===== config.mk =====
export PLATFORM = ihp-sg13g2
export DESIGN_NAME = msf_envelope_slicer_flat
export DESIGN_NICKNAME = d
export VERILOG_FILES = /design/src/rtl/msf_envelope_slicer_if.sv /design/src/rtl/msf_envelope_slicer.sv /design/src/flat_wrapper.sv
export SDC_FILE = /design/constraint.sdc
export NUM_CORES = 1
export LEC_CHECK = 0
export BUFFER_PORTS_ARGS = -buffer_cell sg13g2_buf_4
export CAP_MARGIN = 20
export CORE_ASPECT_RATIO = 0.9
export CORE_MARGIN = 20
export CORE_UTILIZATION = 60
export DETAILED_ROUTE_END_ITERATION = 12
export GPL_TIMING_DRIVEN = 0
export PLACE_DENSITY_LB_ADDON = 0.15
export SYNTH_ARGS = -nofsm -noshare
export SYNTH_HDL_FRONTEND = slang
export SYNTH_SLANG_ARGS = --single-unit

===== constraint.sdc =====
create_clock -name clk -period 4.6 [get_ports clk]
set_input_delay 0.69 -clock clk [delete_from_list [all_inputs] [get_ports clk]]
set_output_delay 0.69 -clock clk [all_outputs]
set_load 0.05 [all_outputs]

===== src/rtl/msf_envelope_slicer_if.sv =====
// Averaged-amplitude stream from the IQ averager into the MSF envelope slicer.
interface msf_envelope_slicer_if;
   logic [15:0] average;
   logic        valid;

   modport master (output average, output valid);
   modport slave  (input  average, input  valid);
endinterface


===== src/rtl/msf_envelope_slicer.sv =====
// Carrier envelope tracker, hysteresis slicer and MSF second decoder producing
// bit A, bit B and the minute marker once per second.
module msf_envelope_slicer #(
   parameter int AVG_PER_100MS = 10,
   parameter int DECAY_SHIFT   = 8,
   parameter int HYST          = 32,
   parameter int MIN_SPAN      = 64
) (
   input  logic                 clk,
   input  logic                 rst,
   msf_envelope_slicer_if.slave stream,
   output logic                 carrier_on,
   output logic [15:0]          threshold,
   output logic                 locked,
   output logic                 sec_strobe,
   output logic                 bit_a,
   output logic                 bit_b,
   output logic                 minute_marker,
   output logic                 lost_sync
);

   localparam int N = AVG_PER_100MS;
   localparam logic [9:0] CNT_A    = 10'(3 * N / 2);
   localparam logic [9:0] CNT_B    = 10'(5 * N / 2);
   localparam logic [9:0] CNT_M    = 10'(9 * N / 2);
   localparam logic [9:0] CNT_SEC  = 10'(5 * N);
   localparam logic [9:0] CNT_MIN  = 10'(9 * N);
   localparam logic [9:0] CNT_LOST = 10'(12 * N);

   typedef enum logic [1:0] {HUNT, MEASURE, WAIT_EDGE} state_t;

   state_t      state;
   logic [15:0] peak;
   logic [15:0] env_floor;
   logic [9:0]  count;
   logic        samp_a;
   logic        samp_b;
   logic        samp_m;

   logic [16:0] span;
   logic [15:0] thr_next;
   logic        lock_next;
   logic [16:0] hi_sum;
   logic [15:0] hi_lvl;
   logic [15:0] lo_lvl;
   logic        carrier_next;
   logic        fall;
   logic [15:0] peak_next;
   logic [15:0] floor_next;
   logic [9:0]  count_inc;

   // Slicer decisions are taken against the envelope as it stood before this sample.
   always_comb begin
      span         = (peak > env_floor) ? ({1'b0, peak} - {1'b0, env_floor}) : 17'd0;
      thr_next     = env_floor + span[16:1];
      lock_next    = (span >= 17'(MIN_SPAN));
      hi_sum       = {1'b0, thr_next} + 17'(HYST);
      hi_lvl       = hi_sum[16] ? 16'hFFFF : hi_sum[15:0];
      lo_lvl       = ({1'b0, thr_next} >= 17'(HYST)) ? (thr_next - 16'(HYST)) : 16'd0;
      carrier_next = carrier_on;
      if (!lock_next)
         carrier_next = 1'b0;
      else if (stream.average > hi_lvl)
         carrier_next = 1'b1;
      else if (stream.average < lo_lvl)
         carrier_next = 1'b0;
      fall         = carrier_on & ~carrier_next;
      peak_next    = (stream.average > peak) ? stream.average : (peak - (peak >> DECAY_SHIFT));
      floor_next   = env_floor;
      if (stream.average < env_floor)
         floor_next = stream.average;
      else if (peak > env_floor)
         floor_next = env_floor + 16'(span >> DECAY_SHIFT);
      count_inc    = (count == 10'h3FF) ? count : (count + 10'd1);
   end

   // Envelope registers and the second-phase FSM, both advanced only by valid samples.
   always_ff @(posedge clk) begin
      if (rst) begin
         state         <= HUNT;
         peak          <= 16'd0;
         env_floor     <= 16'hFFFF;
         threshold     <= 16'd0;
         carrier_on    <= 1'b0;
         locked        <= 1'b0;
         count         <= 10'd0;
         samp_a        <= 1'b0;
         samp_b        <= 1'b0;
         samp_m        <= 1'b0;
         sec_strobe    <= 1'b0;
         bit_a         <= 1'b0;
         bit_b         <= 1'b0;
         minute_marker <= 1'b0;
         lost_sync     <= 1'b0;
      end else begin
         sec_strobe <= 1'b0;
         lost_sync  <= 1'b0;
         if (stream.valid) begin
            peak       <= peak_next;
            env_floor  <= floor_next;
            threshold  <= thr_next;
            locked     <= lock_next;
            carrier_on <= carrier_next;
            count      <= count_inc;
            if (!lock_next) begin
               state <= HUNT;
            end else begin
               case (state)
                  HUNT: begin
                     if (fall) begin
                        count <= 10'd0;
                        state <= MEASURE;
                     end
                  end
                  MEASURE: begin
                     if (count == CNT_A) samp_a <= ~carrier_on;
                     if (count == CNT_B) samp_b <= ~carrier_on;
                     if (count == CNT_M) samp_m <= ~carrier_on;
                     if (count == CNT_SEC) begin
                        bit_a         <= samp_a;
                        bit_b         <= samp_b;
                        minute_marker <= samp_m & samp_a & samp_b;
                        sec_strobe    <= 1'b1;
                        state         <= WAIT_EDGE;
                     end
                  end
                  WAIT_EDGE: begin
                     // Drops earlier than 900 ms into the second are treated as noise.
                     if (fall && (count >= CNT_MIN)) begin
                        count <= 10'd0;
                        state <= MEASURE;
                     end else if (count == CNT_LOST) begin
                        lost_sync <= 1'b1;
                        state     <= HUNT;
                     end
                  end
                  default: state <= HUNT;
               endcase
            end
         end
      end
   end

endmodule


===== src/flat_wrapper.sv =====
// flat-port wrapper written by rule: the top's interface ports become plain ports
module msf_envelope_slicer_flat 
#(
   parameter int AVG_PER_100MS = 10,
   parameter int DECAY_SHIFT   = 8,
   parameter int HYST          = 32,
   parameter int MIN_SPAN      = 64
)
  (clk, rst, carrier_on, threshold, locked, sec_strobe, bit_a, bit_b, minute_marker, lost_sync, stream_average, stream_valid);
  msf_envelope_slicer_if stream_i ();
  input  logic clk;
  input  logic rst;
  output logic carrier_on;
  output logic [15:0] threshold;
  output logic locked;
  output logic sec_strobe;
  output logic bit_a;
  output logic bit_b;
  output logic minute_marker;
  output logic lost_sync;
  input wire logic [$bits(stream_i.average)-1:0] stream_average;
  input wire logic [$bits(stream_i.valid)-1:0] stream_valid;
  assign stream_i.average = stream_average;
  assign stream_i.valid = stream_valid;
  msf_envelope_slicer #(.AVG_PER_100MS(AVG_PER_100MS), .DECAY_SHIFT(DECAY_SHIFT), .HYST(HYST), .MIN_SPAN(MIN_SPAN)) u_core (.clk(clk), .rst(rst), .stream(stream_i), .carrier_on(carrier_on), .threshold(threshold), .locked(locked), .sec_strobe(sec_strobe), .bit_a(bit_a), .bit_b(bit_b), .minute_marker(minute_marker), .lost_sync(lost_sync));
endmodule

# == After elaboration in Yosys (flattened, before gate mapping) ==
# Index checks and enable logic that the tools add are counted.
# classes
n_eq_ne,11
n_bitwise,9
addsub,7
magnitude_cmp,8
n_reduce_logical,11
mux,22
# ops
cell,count
$mux 16,5
$gt 16x16->1,3
$mux 10,4
$lt 16x16->1,2
$eq 10x6->1 const B,2
$pmux 10 s2,1
$reduce_and 4->1,5
$add 16x6->17 const B,1
$ge 17x7->1 const B,1
$mux 17,1
$sub 16x16->17,1
$add 16x16->16,1
$add 16x9->16,1
$ge 16x6->1 const B,1
$sub 16x6->16 const B,1
$sub 16x8->16,1
$add 10x1->10 const B,1
$eq 10x10->1 const B,1
$eq 10x4->1 const B,1
$eq 10x5->1 const B,1
$eq 10x7->1 const B,1
$ge 10x7->1 const B,1
$mux 2,5
$ne 3x3->1 const B,2
other kinds (13),24
# totals
output_inout_bits,23
regBits,70
elab_cells,83
input_bits,19

# == Depth between registers and ports, before layout ==
# Gate-level depths: netlist of run 1.
# depth
word_depth,15
ltp_mapped,36

# == Worst setup path after synthesis of run 1 ==
# OpenSTA, ideal clock, no wires.
# synth_path
path_type,reg-to-reg
startpoint,register u_core.env_floor[0]
endpoint,register u_core.count[5]
required_time_ns,4.465
setup_ns,0.135
stages_incl_launch_ff,35
slack_ns,0.928
arrival_ns,3.537
synth_period_minus_slack_ns,3.672
cell_sequence,dfrbpq_1 > buf_4 > nor2b_1 > buf_2 > a221oi_1 > buf_4 > or2_1 > buf_2 > nand4_1 > nand3_1 > buf_1 > mux2_1 > buf_8 > or2_1 > buf_2 > and4_1 > a221oi_1 > buf_4 > nor3_1 > a21o_1 > a221oi_1 > buf_4 > nand3b_1 > buf_4 > o21ai_1 > a22oi_1 > nor3_1 > a21oi_1 > o21ai_1 > a221oi_1 > o21ai_1 > buf_4 > and4_1 > buf_8 > nor4_2
# synth_via
elab_chain_len,15
word_cells_on_any_way,22
cone_classes,4 x add/sub; 5 x order compare; 10 x mux; 2 x bitwise; 1 x reduce/logical
# synth_lines
item,line_no,source
from (decl),msf_envelope_slicer.sv:34,logic [15:0] env_floor;
from (signal assigned),msf_envelope_slicer.sv:100,env_floor <= floor_next;
$sub 16x16->17 or $gt 16x16->1 (tied branches),msf_envelope_slicer.sv:54,"span = (peak > env_floor) ? ({1'b0, peak} - {1'b0, env_floor}) : 17'd0;"
$mux 17,msf_envelope_slicer.sv:54,
$add 16x16->16,msf_envelope_slicer.sv:55,thr_next = env_floor + span[16:1];
$sub 16x6->16 or $ge 16x6->1 (tied branches),msf_envelope_slicer.sv:59,"lo_lvl = ({1'b0, thr_next} >= 17'(HYST)) ? (thr_next - 16'(HYST)) : 16'd0;"
$mux 16,msf_envelope_slicer.sv:59,
$lt 16x16->1,msf_envelope_slicer.sv:65,else if (stream.average < lo_lvl)
$mux 1,msf_envelope_slicer.sv:65,
$mux 1,msf_envelope_slicer.sv:63,else if (stream.average > hi_lvl)
$mux 1,msf_envelope_slicer.sv:61,if (!lock_next)
$not 1->1,msf_envelope_slicer.sv:67,fall = carrier_on & ~carrier_next;
$and 1x1->1,msf_envelope_slicer.sv:67,
$logic_and 1x1->1,msf_envelope_slicer.sv:129,if (fall && (count >= CNT_MIN)) begin
$mux 10,msf_envelope_slicer.sv:129,
$pmux 10 s2,msf_envelope_slicer.sv:108,case (state)
$mux 10 *,msf_envelope_slicer.sv:105,if (!lock_next) begin
to (signal assigned),msf_envelope_slicer.sv:104,count <= count_inc;
to (decl),msf_envelope_slicer.sv:35,logic [9:0] count;
# Every way passes the cells marked *; elsewhere a longest branch is shown, timed or not.
# A chain may end at the register's enable or synchronous reset.

# == Final worst setup path of run 1 ==
# layout_path
startpoint,register u_core.peak[5]
endpoint,register u_core.count[5]
# layout_via
elab_chain_len,15
word_cells_on_any_way,22
cone_classes,4 x add/sub; 5 x order compare; 10 x mux; 2 x bitwise; 1 x reduce/logical
# layout_lines
item,line_no,source
from (decl),msf_envelope_slicer.sv:33,logic [15:0] peak;
from (signal assigned),msf_envelope_slicer.sv:99,peak <= peak_next;
$sub 16x16->17 or $gt 16x16->1 (tied branches),msf_envelope_slicer.sv:54,
$mux 17 *,msf_envelope_slicer.sv:54,
$add 16x16->16,msf_envelope_slicer.sv:55,
$sub 16x6->16 or $ge 16x6->1 (tied branches),msf_envelope_slicer.sv:59,
$mux 16,msf_envelope_slicer.sv:59,
$lt 16x16->1,msf_envelope_slicer.sv:65,
$mux 1,msf_envelope_slicer.sv:65,
$mux 1,msf_envelope_slicer.sv:63,
$mux 1,msf_envelope_slicer.sv:61,
$not 1->1,msf_envelope_slicer.sv:67,
$and 1x1->1,msf_envelope_slicer.sv:67,
$logic_and 1x1->1,msf_envelope_slicer.sv:129,
$mux 10,msf_envelope_slicer.sv:129,
$pmux 10 s2,msf_envelope_slicer.sv:108,
$mux 10 *,msf_envelope_slicer.sv:105,
# Marks and branches as above.

==> metrics.csv, run 1 <==
metric;value;unit
top post-synthesis cells by count;o21ai_1 (178), nor2_1 (167), nand2_1 (136), a21oi_1 (115), buf_1 (88);
Pwr per Cell Area;115;nW/um2
CP max stage delay;0.22;ns
sequential-to-total area share from yosys stat;17.8;%
DRT Wirelength;55700;um
MaxCap Viol Count;0;
IO Pins;42;
vias in the first global route;12210;
CP most frequent cell;buf_4;
Starting Density;61.4;%
crit start category;register;
post-DP HPWL;44000;um
Final Setup Violations;0;
design area;22600;um2
share of layout cells above drive strength 1;14.9;%
Die Wd;229;um
Fmax;0.222;GHz
setup_tns;0;ns
largest net degree at the start of global routing;17;
Avg WL per Cell;28.6;um
initial DRC count;1158;
Routed Antenna Nets;0;
slowest CP cell;xnor2_1;
initial antenna violation count;0;
ys flop type;dfrbpq_1;
DR vias;13592;
synth top area cells;dfrbpq_1 (18%), o21ai_1 (8.4%), nor2_1 (6.3%);
Buffers on Ports;26;
max-fanout violation count;1;
Total GRT Usage;14.7;%
CTS Buffer Depth;2;
Crit Path Max Fanout;8;
P_leak;678;nW
crit path DAT;4.67;ns
first-pass GRT wire length;82700;um
gp weighted congestion;0.571;
# diodes;0;
number of nets in the layout;1960;
area delta synth->final;17.5;%
Crit Path Class;register to register;
pin slew with the least headroom to its limit;0.547;ns
later-pin clock latency in the skew report;0.30;ns
post-layout util;72.1;%
H-tree level count;4;
count leader, synth;o21ai_1;
failing checks;max-fanout violations;
total die area;48000;um2
instance area at placement;20800;um2
final worst path period need;4.50;ns
Crit. End Element;register;
Crit path buffers/inverters;13;
crit share post-route;97.8;%
Fill cells;1618;
Post-Syn Instances;1655;
site row count;44;
Reg clk slew, reported paths;0.03;ns
synthesized area per cell;11.6;um2
Die Y-Extent;210;um
Clock Skews;0.00484;ns
mapped cell area;19200;um2
Total Power;2.61;mW
Min Hold Slack;0.310;ns
DRT Pass-1 Iters;5;
synth unique cells;39;
Residual DRC;0;
Fin. Hold Viols;0;
CTS tree;built;
cts bufs inserted;17;
# Taps;0;
CTS sink count;70;
Yosys top cell by area;dfrbpq_1;
Via density;6.97;
status;finished, violations left;
HP Class;register to register;
Slew HR;78.2;%
clk root buf;buf_8;
total global routing overflow;0;
Yosys warnings;1;
delay-heaviest family, CP;buffers and inverters;
max-slew violation count;0;
area fraction of the dominant cell type after synthesis;17.8;%
Worst VDD drop;0.00348;V
core area;31400;um2
WP data required;4.77;ns
Yosys reg bits;70;
## worst min-delay path: stages (launching register included)
cell	delay [ns]
dfrbpq_1	0.18
nor2_1	0.06
nor3_1	0.04
## registers in the layout, indices dropped and copies added, names as in the netlist, 2 cells and up
name	count
u_core.env_floor	16
u_core.peak	16
u_core.threshold	16
u_core.count	10
u_core.state	2
## cell usage in the layout, fill, tap and decap left out, types with 34 or more instances in the layout
master	n
buf_4	92
nand2_1	131
o21ai_1	178
a22oi_1	70
nand4_1	34
nor2_1	164
a221oi_1	41
dfrbpq_1	69
a21o_1	55
a21oi_1	113
inv_1	64
nor3_1	64
buf_1	216
xnor2_1	63
tiehi	70
buf_2	92
nand2b_1	41
nand3_1	61
and2_1	36
## metrics by stage
stage | setup slack (ns) | std cells
finish | 0.100 | 1949
global route | -0.0735 | 1949
CTS | 0.000799 | 1890
detailed placement | -0.466 | 1847
global placement | 0.190 | 1750
floorplan | 0.928 | 1724
## path summary, 6_finish.rpt
check	start	to	slack [ns]	cells after the start
max	u_core.peak[5]	u_core.count[5]	0.10	35
min	u_core.threshold[12]	u_core.threshold[12]	0.31	2
max reg2reg	u_core.peak[5]	u_core.count[5]	0.10	35
min reg2reg	u_core.threshold[12]	u_core.threshold[12]	0.31	2
## area by class of cell
cell class | count | area [um2] | share of cell area, %
Sequential cell | 70 | 3430 | 15.2
Timing Repair Buffer | 204 | 1970 | 8.70
Tie cell | 70 | 508 | 2.25
Clock buffer | 17 | 749 | 3.31
Inverter | 61 | 348 | 1.54
Multi-Input combinational cell | 1298 | 13200 | 58.5
Clock inverter | 10 | 54.4 | 0.241
Buffer | 219 | 2330 | 10.3
## what timing repair did
item | in CTS | in global routing
resized for setup | 29 | 72
setup buffers | 17 | 64
gates cloned | 0 | 0
hold buffers | 0 | 0
pin swaps | 20 | 52
endpoints found under the setup margin | 14 | 14
## report_power, final
part	switching, mW	internal [mW]	total [mW]
Clock	0.243	0.527	0.770
Combinational	0.581	0.389	0.970
Sequential	0.0119	0.855	0.867
Total	0.836	1.77	2.61
## cell families after synthesis
group / share of synthesized area (%)
simple gates: 35.0
compound gates: 24.7
buf+inv: 14.2
xor+xnor: 5.88
flops: 17.8
mux: 2.36
other cells: 0.0377
## layer usage
layer | vias up | track usage, % | routed length [um]
Metal1 | 6319 | - | -
Metal3 | 999 | 25.2 | 25400
Metal4 | 75 | 0.881 | 5940
Metal5 | - | 0.226 | 878
Metal2 | 6199 | 33.2 | 23500
No activity file was read; power rests on OpenSTA's default activity.
==> inputs of run 2 (changes only) <==
==> constraint.sdc (replaced) <==
create_clock -name clk -period 4.6 [get_ports clk]
set_input_delay 0 -clock clk [delete_from_list [all_inputs] [get_ports clk]]
set_output_delay 0 -clock clk [all_outputs]
set_load 0.05 [all_outputs]
==> run 2 against run 1 <==
  * The run still ends with max-fanout violations unresolved
  * Worst setup slack got worse by 0.00058 ns
  * Clock-buffer cell count is the same
  * Cell count about the same
  * Register-to-register slack about the same
  * Worst hold slack got worse by 0.25 ns
  * Die area stayed put
  * Critical endpoint unchanged
==> metrics.csv, run 2 (same netlist as run 1, synthesis figures left out) <==
metric;value;unit;change
design area;22600;um2;about the same
number of nets in the layout;1961;;+0.051%
Crit Path Class;register to register;;
# Taps;0;;unchanged
post-layout util;72.2;%;about the same
max-slew violation count;0;;unchanged
site row count;44;;unchanged
Post-Place Cells;1847;;unchanged
most common cell after layout, fill and taps aside;buf_1;;
Final Setup Violations;0;;unchanged
Routed Antenna Nets;0;;unchanged
share of layout cells above drive strength 1;14.9;%;about the same
post-DP HPWL;44000;um;unchanged
max-fanout violation count;1;;unchanged
IO Pins;42;;unchanged
crit start category;register;;
H-tree level count;4;;unchanged
Starting Density;61.4;%;unchanged
pin slew with the least headroom to its limit;0.578;ns;+0.0312 ns
Reg clk slew, reported paths;0.03;ns;about the same
core area;31400;um2;unchanged
Setup WS pre-CTS;-0.466;ns;unchanged
DRT Wirelength;55900;um;+0.38%
Die Y-Extent;210;um;unchanged
gp weighted congestion;0.571;;unchanged
P_leak;678;nW;-0.12%
cts bufs inserted;17;;unchanged
CTS tree;built;;
Die Wd;229;um;unchanged
Slew HR;77.0;%;-1.2 points
vias in the first global route;12209;;-0.0082%
initial DRC count;1174;;+1.4%
total global routing overflow;0;;unchanged
Via density;7.00;;+0.32%
later-pin clock latency in the skew report;0.30;ns;about the same
total die area;48000;um2;unchanged
Pwr per Cell Area;115;nW/um2;about the same
Final WS setup;0.0999;ns;-0.000581 ns
Total GRT Usage;14.7;%;+0.018 points
clk root buf;buf_8;;
WL Metal3;25500;um;+0.11%
Crit path buffers/inverters;13;;unchanged
most frequent cells in the layout;buf_1 (216), o21ai_1 (178), nor2_1 (164), nand2_1 (131), a21oi_1 (113);;
Metal4 routed wirelength;6250;um;+5.2%
DRT Pass-1 Iters;5;;unchanged
Clock Skews;0.00630;ns;+0.00146 ns
Buffers on Ports;26;;unchanged
Fin. Hold Viols;0;;unchanged
# diodes;0;;unchanged
Non-Filler Instances;1950;;+0.051%
crit share post-route;97.8;%;about the same
area delta synth->final;17.6;%;about the same
status;finished, violations left;;
CP most frequent cell;buf_2;;
instance area at placement;20800;um2;unchanged
Crit. End Element;register;;
highest routed layer;Metal5;;
first-pass GRT wire length;82800;um;about the same
WP data required;4.77;ns;about the same
initial antenna violation count;0;;unchanged
Fmax;0.222;GHz;about the same
Crit Path Max Fanout;8;;unchanged
delay-heaviest family, CP;buffers and inverters;;
Worst VDD drop;0.00350;V;+0.66%
final worst path period need;4.50;ns;+0.000580 ns
Largest regs;u_core.env_floor: 16 flops, u_core.peak: 16 flops, u_core.threshold: 16 flops;;
CTS sink count;70;;unchanged
HP Class;primary input to register;;
Residual DRC;0;;unchanged
Metal2 Routed Length;23500;um;-0.14%
Avg WL per Cell;28.7;um;+0.33%
largest net degree at the start of global routing;17;;unchanged
slowest CP cell;nor4_2;;
CP max stage delay;0.21;ns;about the same
CTS Buffer Depth;2;;unchanged
crit path DAT;4.67;ns;about the same
failing checks;max-fanout violations;;
MaxCap Viol Count;0;;unchanged
DR vias;13642;;+0.37%
Total Power;2.61;mW;+0.16%
## run 2: cell count changes in the layout (fill, tap and decap cells not counted), sizes merged
| cell | before | now |
|---|---|---|
| dlygate4sd3 | 0 | 1 |
## run 2: metal layers
layer   vias up  global-route usage [%]
Metal1     6319                       -
Metal2     6200                    33.3
Metal3     1041                    25.2
Metal4       82                   0.881
Metal5        -                   0.226
## run 2: final cells by class
type	instances	area [um2]
clock inverters	10	54.4
fillers	1618	8740
multi-input cells	1298	13200
flip-flops and latches	70	3430
repair buffers	205	1980
clock buffers	17	749
plain buffers	219	2330
inverters	61	348
tie cells	70	508
## run 2: worst paths after layout
kind | from | endpoint | slack, ns | depth (start not counted)
hold / removal | stream_average[12] | u_core.peak[12] | 0.06 | 4
setup / recovery | u_core.peak[4] | u_core.count[5] | 0.1 | 35
hold reg to reg | u_core.threshold[12] | u_core.threshold[12] | 0.31 | 2
setup reg to reg | u_core.peak[4] | u_core.count[5] | 0.1 | 35
## run 2: worst reg2reg max path, delay by kind of cell, from the launching register on
family | cells | stage delay, ns
AOI/OAI and AO/OA | 11 | 1.25
xor gates and xnor gates | 1 | 0.20
buffers and inverters | 13 | 1.49
DFF | 1 | 0.20
muxes | 1 | 0.17
and+or+nand+nor | 9 | 1.05
## run 2: through the flow
step | TNS (ns) | hold slack (ns)
finish | 0 | 0.0597
global route | -0.491 | 0.0496
CTS | 0 | 0.0356
global placement | 0 | 0.228
detailed placement | -4.84 | 0.224
floorplan | 0 | 0.198
## run 2: timing repair
item | CTS | global route
endpoints found under the hold margin | 10 | 0
pin swaps | 20 | 52
hold buffers | 1 | 0
resized for setup | 29 | 72
setup buffers | 17 | 64
endpoints found under the setup margin | 14 | 14
## run 2: power by group
group          switching [mW]  internal, mW
Combinational           0.581         0.389
Clock                   0.246         0.527
Sequential             0.0120         0.855
==> inputs of run 3 (changes only) <==
--- a/config.mk
+++ b/config.mk
@@ -12,7 +12,10 @@
 export CORE_UTILIZATION = 60
 export DETAILED_ROUTE_END_ITERATION = 12
 export GPL_TIMING_DRIVEN = 0
+export MAX_ROUTING_LAYER = Metal4
 export PLACE_DENSITY_LB_ADDON = 0.15
+export REMOVE_ABC_BUFFERS = 1
+export SETUP_SLACK_MARGIN = 0.2
 export SYNTH_ARGS = -nofsm -noshare
 export SYNTH_HDL_FRONTEND = slang
 export SYNTH_SLANG_ARGS = --single-unit
==> run 3 against run 2 <==
  * Combinational power down 7.0%
  * Critical endpoint unchanged
  * Largest cell class unchanged
  * The flow still finishes with violations (max-fanout violations)
  * Power is 2.6% lower
  * Sequential cell count is the same
  * Sequential share of layout area increased by 0.60 points
  * Die area unchanged
  * Cell count shrank 2.9%
==> metrics.csv, run 3 (same netlist as run 1, synthesis figures left out) <==
metric;value;unit;change
status;finished, violations left;;
failing checks;max-fanout violations;;
Slew HR;77.8;%;+0.85 points
Die Wd;229;um;unchanged
Pwr per Cell Area;117;nW/um2;+1.2%
CTS tree;built;;
clk root buf;buf_8;;
Metal4 routed wirelength;5020;um;-20%
Residual DRC;0;;unchanged
total die area;48000;um2;unchanged
most frequent cells in the layout;buf_1 (227), o21ai_1 (178), nor2_1 (161), nand2_1 (133), a21oi_1 (108);;
Total GRT Usage;18.2;%;+3.5 points
initial DRC count;1135;;-3.3%
Reg2Reg Setup Slack;0.19;ns;+0.09 ns
Crit Path Class;register to register;;
Fin. Hold Viols;0;;unchanged
Critical R2R Launch;u_core.env_floor[1];;
Crit Path Max Fanout;8;;unchanged
Avg WL per Cell;26.7;um;-7.0%
delay-heaviest family, CP;compound AO/OA/AOI/OAI gates;;
MaxCap Viol Count;0;;unchanged
r2r endpoint;u_core.count[5];;
CTS sink count;70;;unchanged
Internal;1.74;mW;-1.8%
gp weighted congestion;0.622;;+9.0%
Non-Filler Instances;1893;;-2.9%
Starting Density;61.4;%;unchanged
# diodes;0;;unchanged
Comb pwr share;35.5;%;-1.7 points
P_leak;724;nW;+6.9%
Largest regs;u_core.env_floor: 16 flops, u_core.peak: 16 flops, u_core.threshold: 16 flops;;
RSZ-0062 raised after global routing;true;;
Metal2 Routed Length;22500;um;-3.9%
# Taps;0;;unchanged
Crit. End Element;register;;
Clock Skews;0.0210;ns;+0.0147 ns
IO Pins;42;;unchanged
initial antenna violation count;0;;unchanged
DR vias;13037;;-4.4%
Crit path buffers/inverters;11;;-2
Buffers on Ports;41;;+58%
Reg2Reg Depth;32;;-8.6%
CP Capture Point;u_core.count[5];;
Reg clk slew, reported paths;0.03;ns;about the same
later-pin clock latency in the skew report;0.31;ns;about the same
first-pass GRT wire length;75900;um;-8.3%
cts bufs inserted;17;;unchanged
largest net degree at the start of global routing;17;;unchanged
Total Power;2.54;mW;-2.6%
crit start category;register;;
vias in the first global route;11816;;-3.2%
Via density;6.89;;-1.6%
Final WS setup;0.192;ns;+0.0920 ns
crit path launch;u_core.env_floor[1];;
most common cell after layout, fill and taps aside;buf_1;;
number of nets in the layout;1904;;-2.9%
share of layout cells above drive strength 1;12.7;%;-2.2 points
DRT Pass-1 Iters;5;;unchanged
crit path DAT;4.59;ns;-0.08 ns
Sw Ratio;31.6;%;-0.54 points
crit share post-route;95.8;%;-2.0 points
Setup WS pre-CTS;-0.927;ns;-0.461 ns
post-DP HPWL;38300;um;-13%
Worst VDD drop;0.00254;V;-27%
Final Setup Violations;0;;unchanged
Clk network pwr share;30.2;%;+0.6 points
Fmax;0.227;GHz;+2.1%
max-slew violation count;0;;unchanged
H-tree level count;4;;unchanged
Post-Place Cells;1689;;-8.6%
site row count;44;;unchanged
Levels on crit path;32;;-8.6%
slowest CP cell;and4_2;;
DRT Wirelength;50500;um;-9.7%
max-fanout violation count;1;;unchanged
WL Metal3;23000;um;-9.7%
pin slew with the least headroom to its limit;0.556;ns;-0.0213 ns
area delta synth->final;13.3;%;
CP max stage delay;0.28;ns;+0.07 ns
WP data required;4.78;ns;about the same
CP most frequent cell;a221oi_1;;
Routed Antenna Nets;0;;unchanged
HP Class;primary input to register;;
CTS Buffer Depth;2;;unchanged
Net Sw Power;805;uW;-4.2%
total global routing overflow;0;;unchanged
core area;31400;um2;unchanged
Die Y-Extent;210;um;unchanged
final worst path period need;4.41;ns;-0.0920 ns
Reg power frac;34.3;%;+1.1 points
[run 3: power by group through the flow]
stage               sequential, mW  combinational (mW)  clock [mW]
floorplan                    0.924               0.481           0
global placement             0.924               0.657           0
detailed placement           0.878               0.762           0
CTS                          0.871               0.811       0.777
global route                 0.875               0.973       0.810
finish                       0.873               0.903       0.768
[run 3: metrics by stage]
step	hold WS, ns	TNS [ns]	util [%]	area [um2]
final	0.0324	0	69.5	21800
after global routing	0.0383	-0.0107	69.5	21800
after CTS	0.0207	0	66.2	20800
after detailed placement	0.242	-11.81	60.7	19000
after global placement	0.241	-17.68	57.2	18000
after floorplan	0.0527	0	-	17400
[run 3: final cells by class]
class                   instances  area, um2
tie cells                      70        508
repair buffers                367       3430
fillers                      1600       9570
multi-input cells            1298      13300
clock buffers                  17        749
flip-flops and latches         70       3430
clock inverters                10       54.4
inverters                      61        356
[run 3: worst min-delay path by stage]
stage	from	to	slack (ns)	cells after the start
3_5_place_dp	stream_average[15]	u_core.peak[15]	0.24	3
2_1_floorplan	rst	u_core.bit_a	0.05	1
4_1_cts	stream_average[1]	u_core.peak[1]	0.02	5
3_3_place_gp	stream_average[15]	u_core.peak[15]	0.24	3
6_report	stream_average[1]	u_core.peak[1]	0.03	5
5_1_grt	stream_average[8]	u_core.peak[8]	0.04	4
[run 3: per-layer routing]
metal   GRT usage [%]  vias to the layer above  part of all wire, %
Metal5              -                        -                    0
Metal4          0.728                        0                  9.9
Metal3           22.1                      848                   45
Metal2           30.8                     5985                   45
Metal1              -                     6204                    -
[run 3: timing repair]
item | in CTS | in global routing
pin swaps | 45 | 81
setup buffers | 98 | 78
gates resized for setup | 40 | 109
hold buffers | 1 | 0
setup endpoints to repair | 14 | 18
endpoints found under the hold margin | 1 | 0
cloned | 0 | 0
[run 3: worst register-to-register path: cells and delay by family (launching register included)]
family | cells | stage delay, ns
buf+inv | 11 | 1.14
simple gates | 8 | 1.08
flops | 1 | 0.20
compound gates | 13 | 1.86
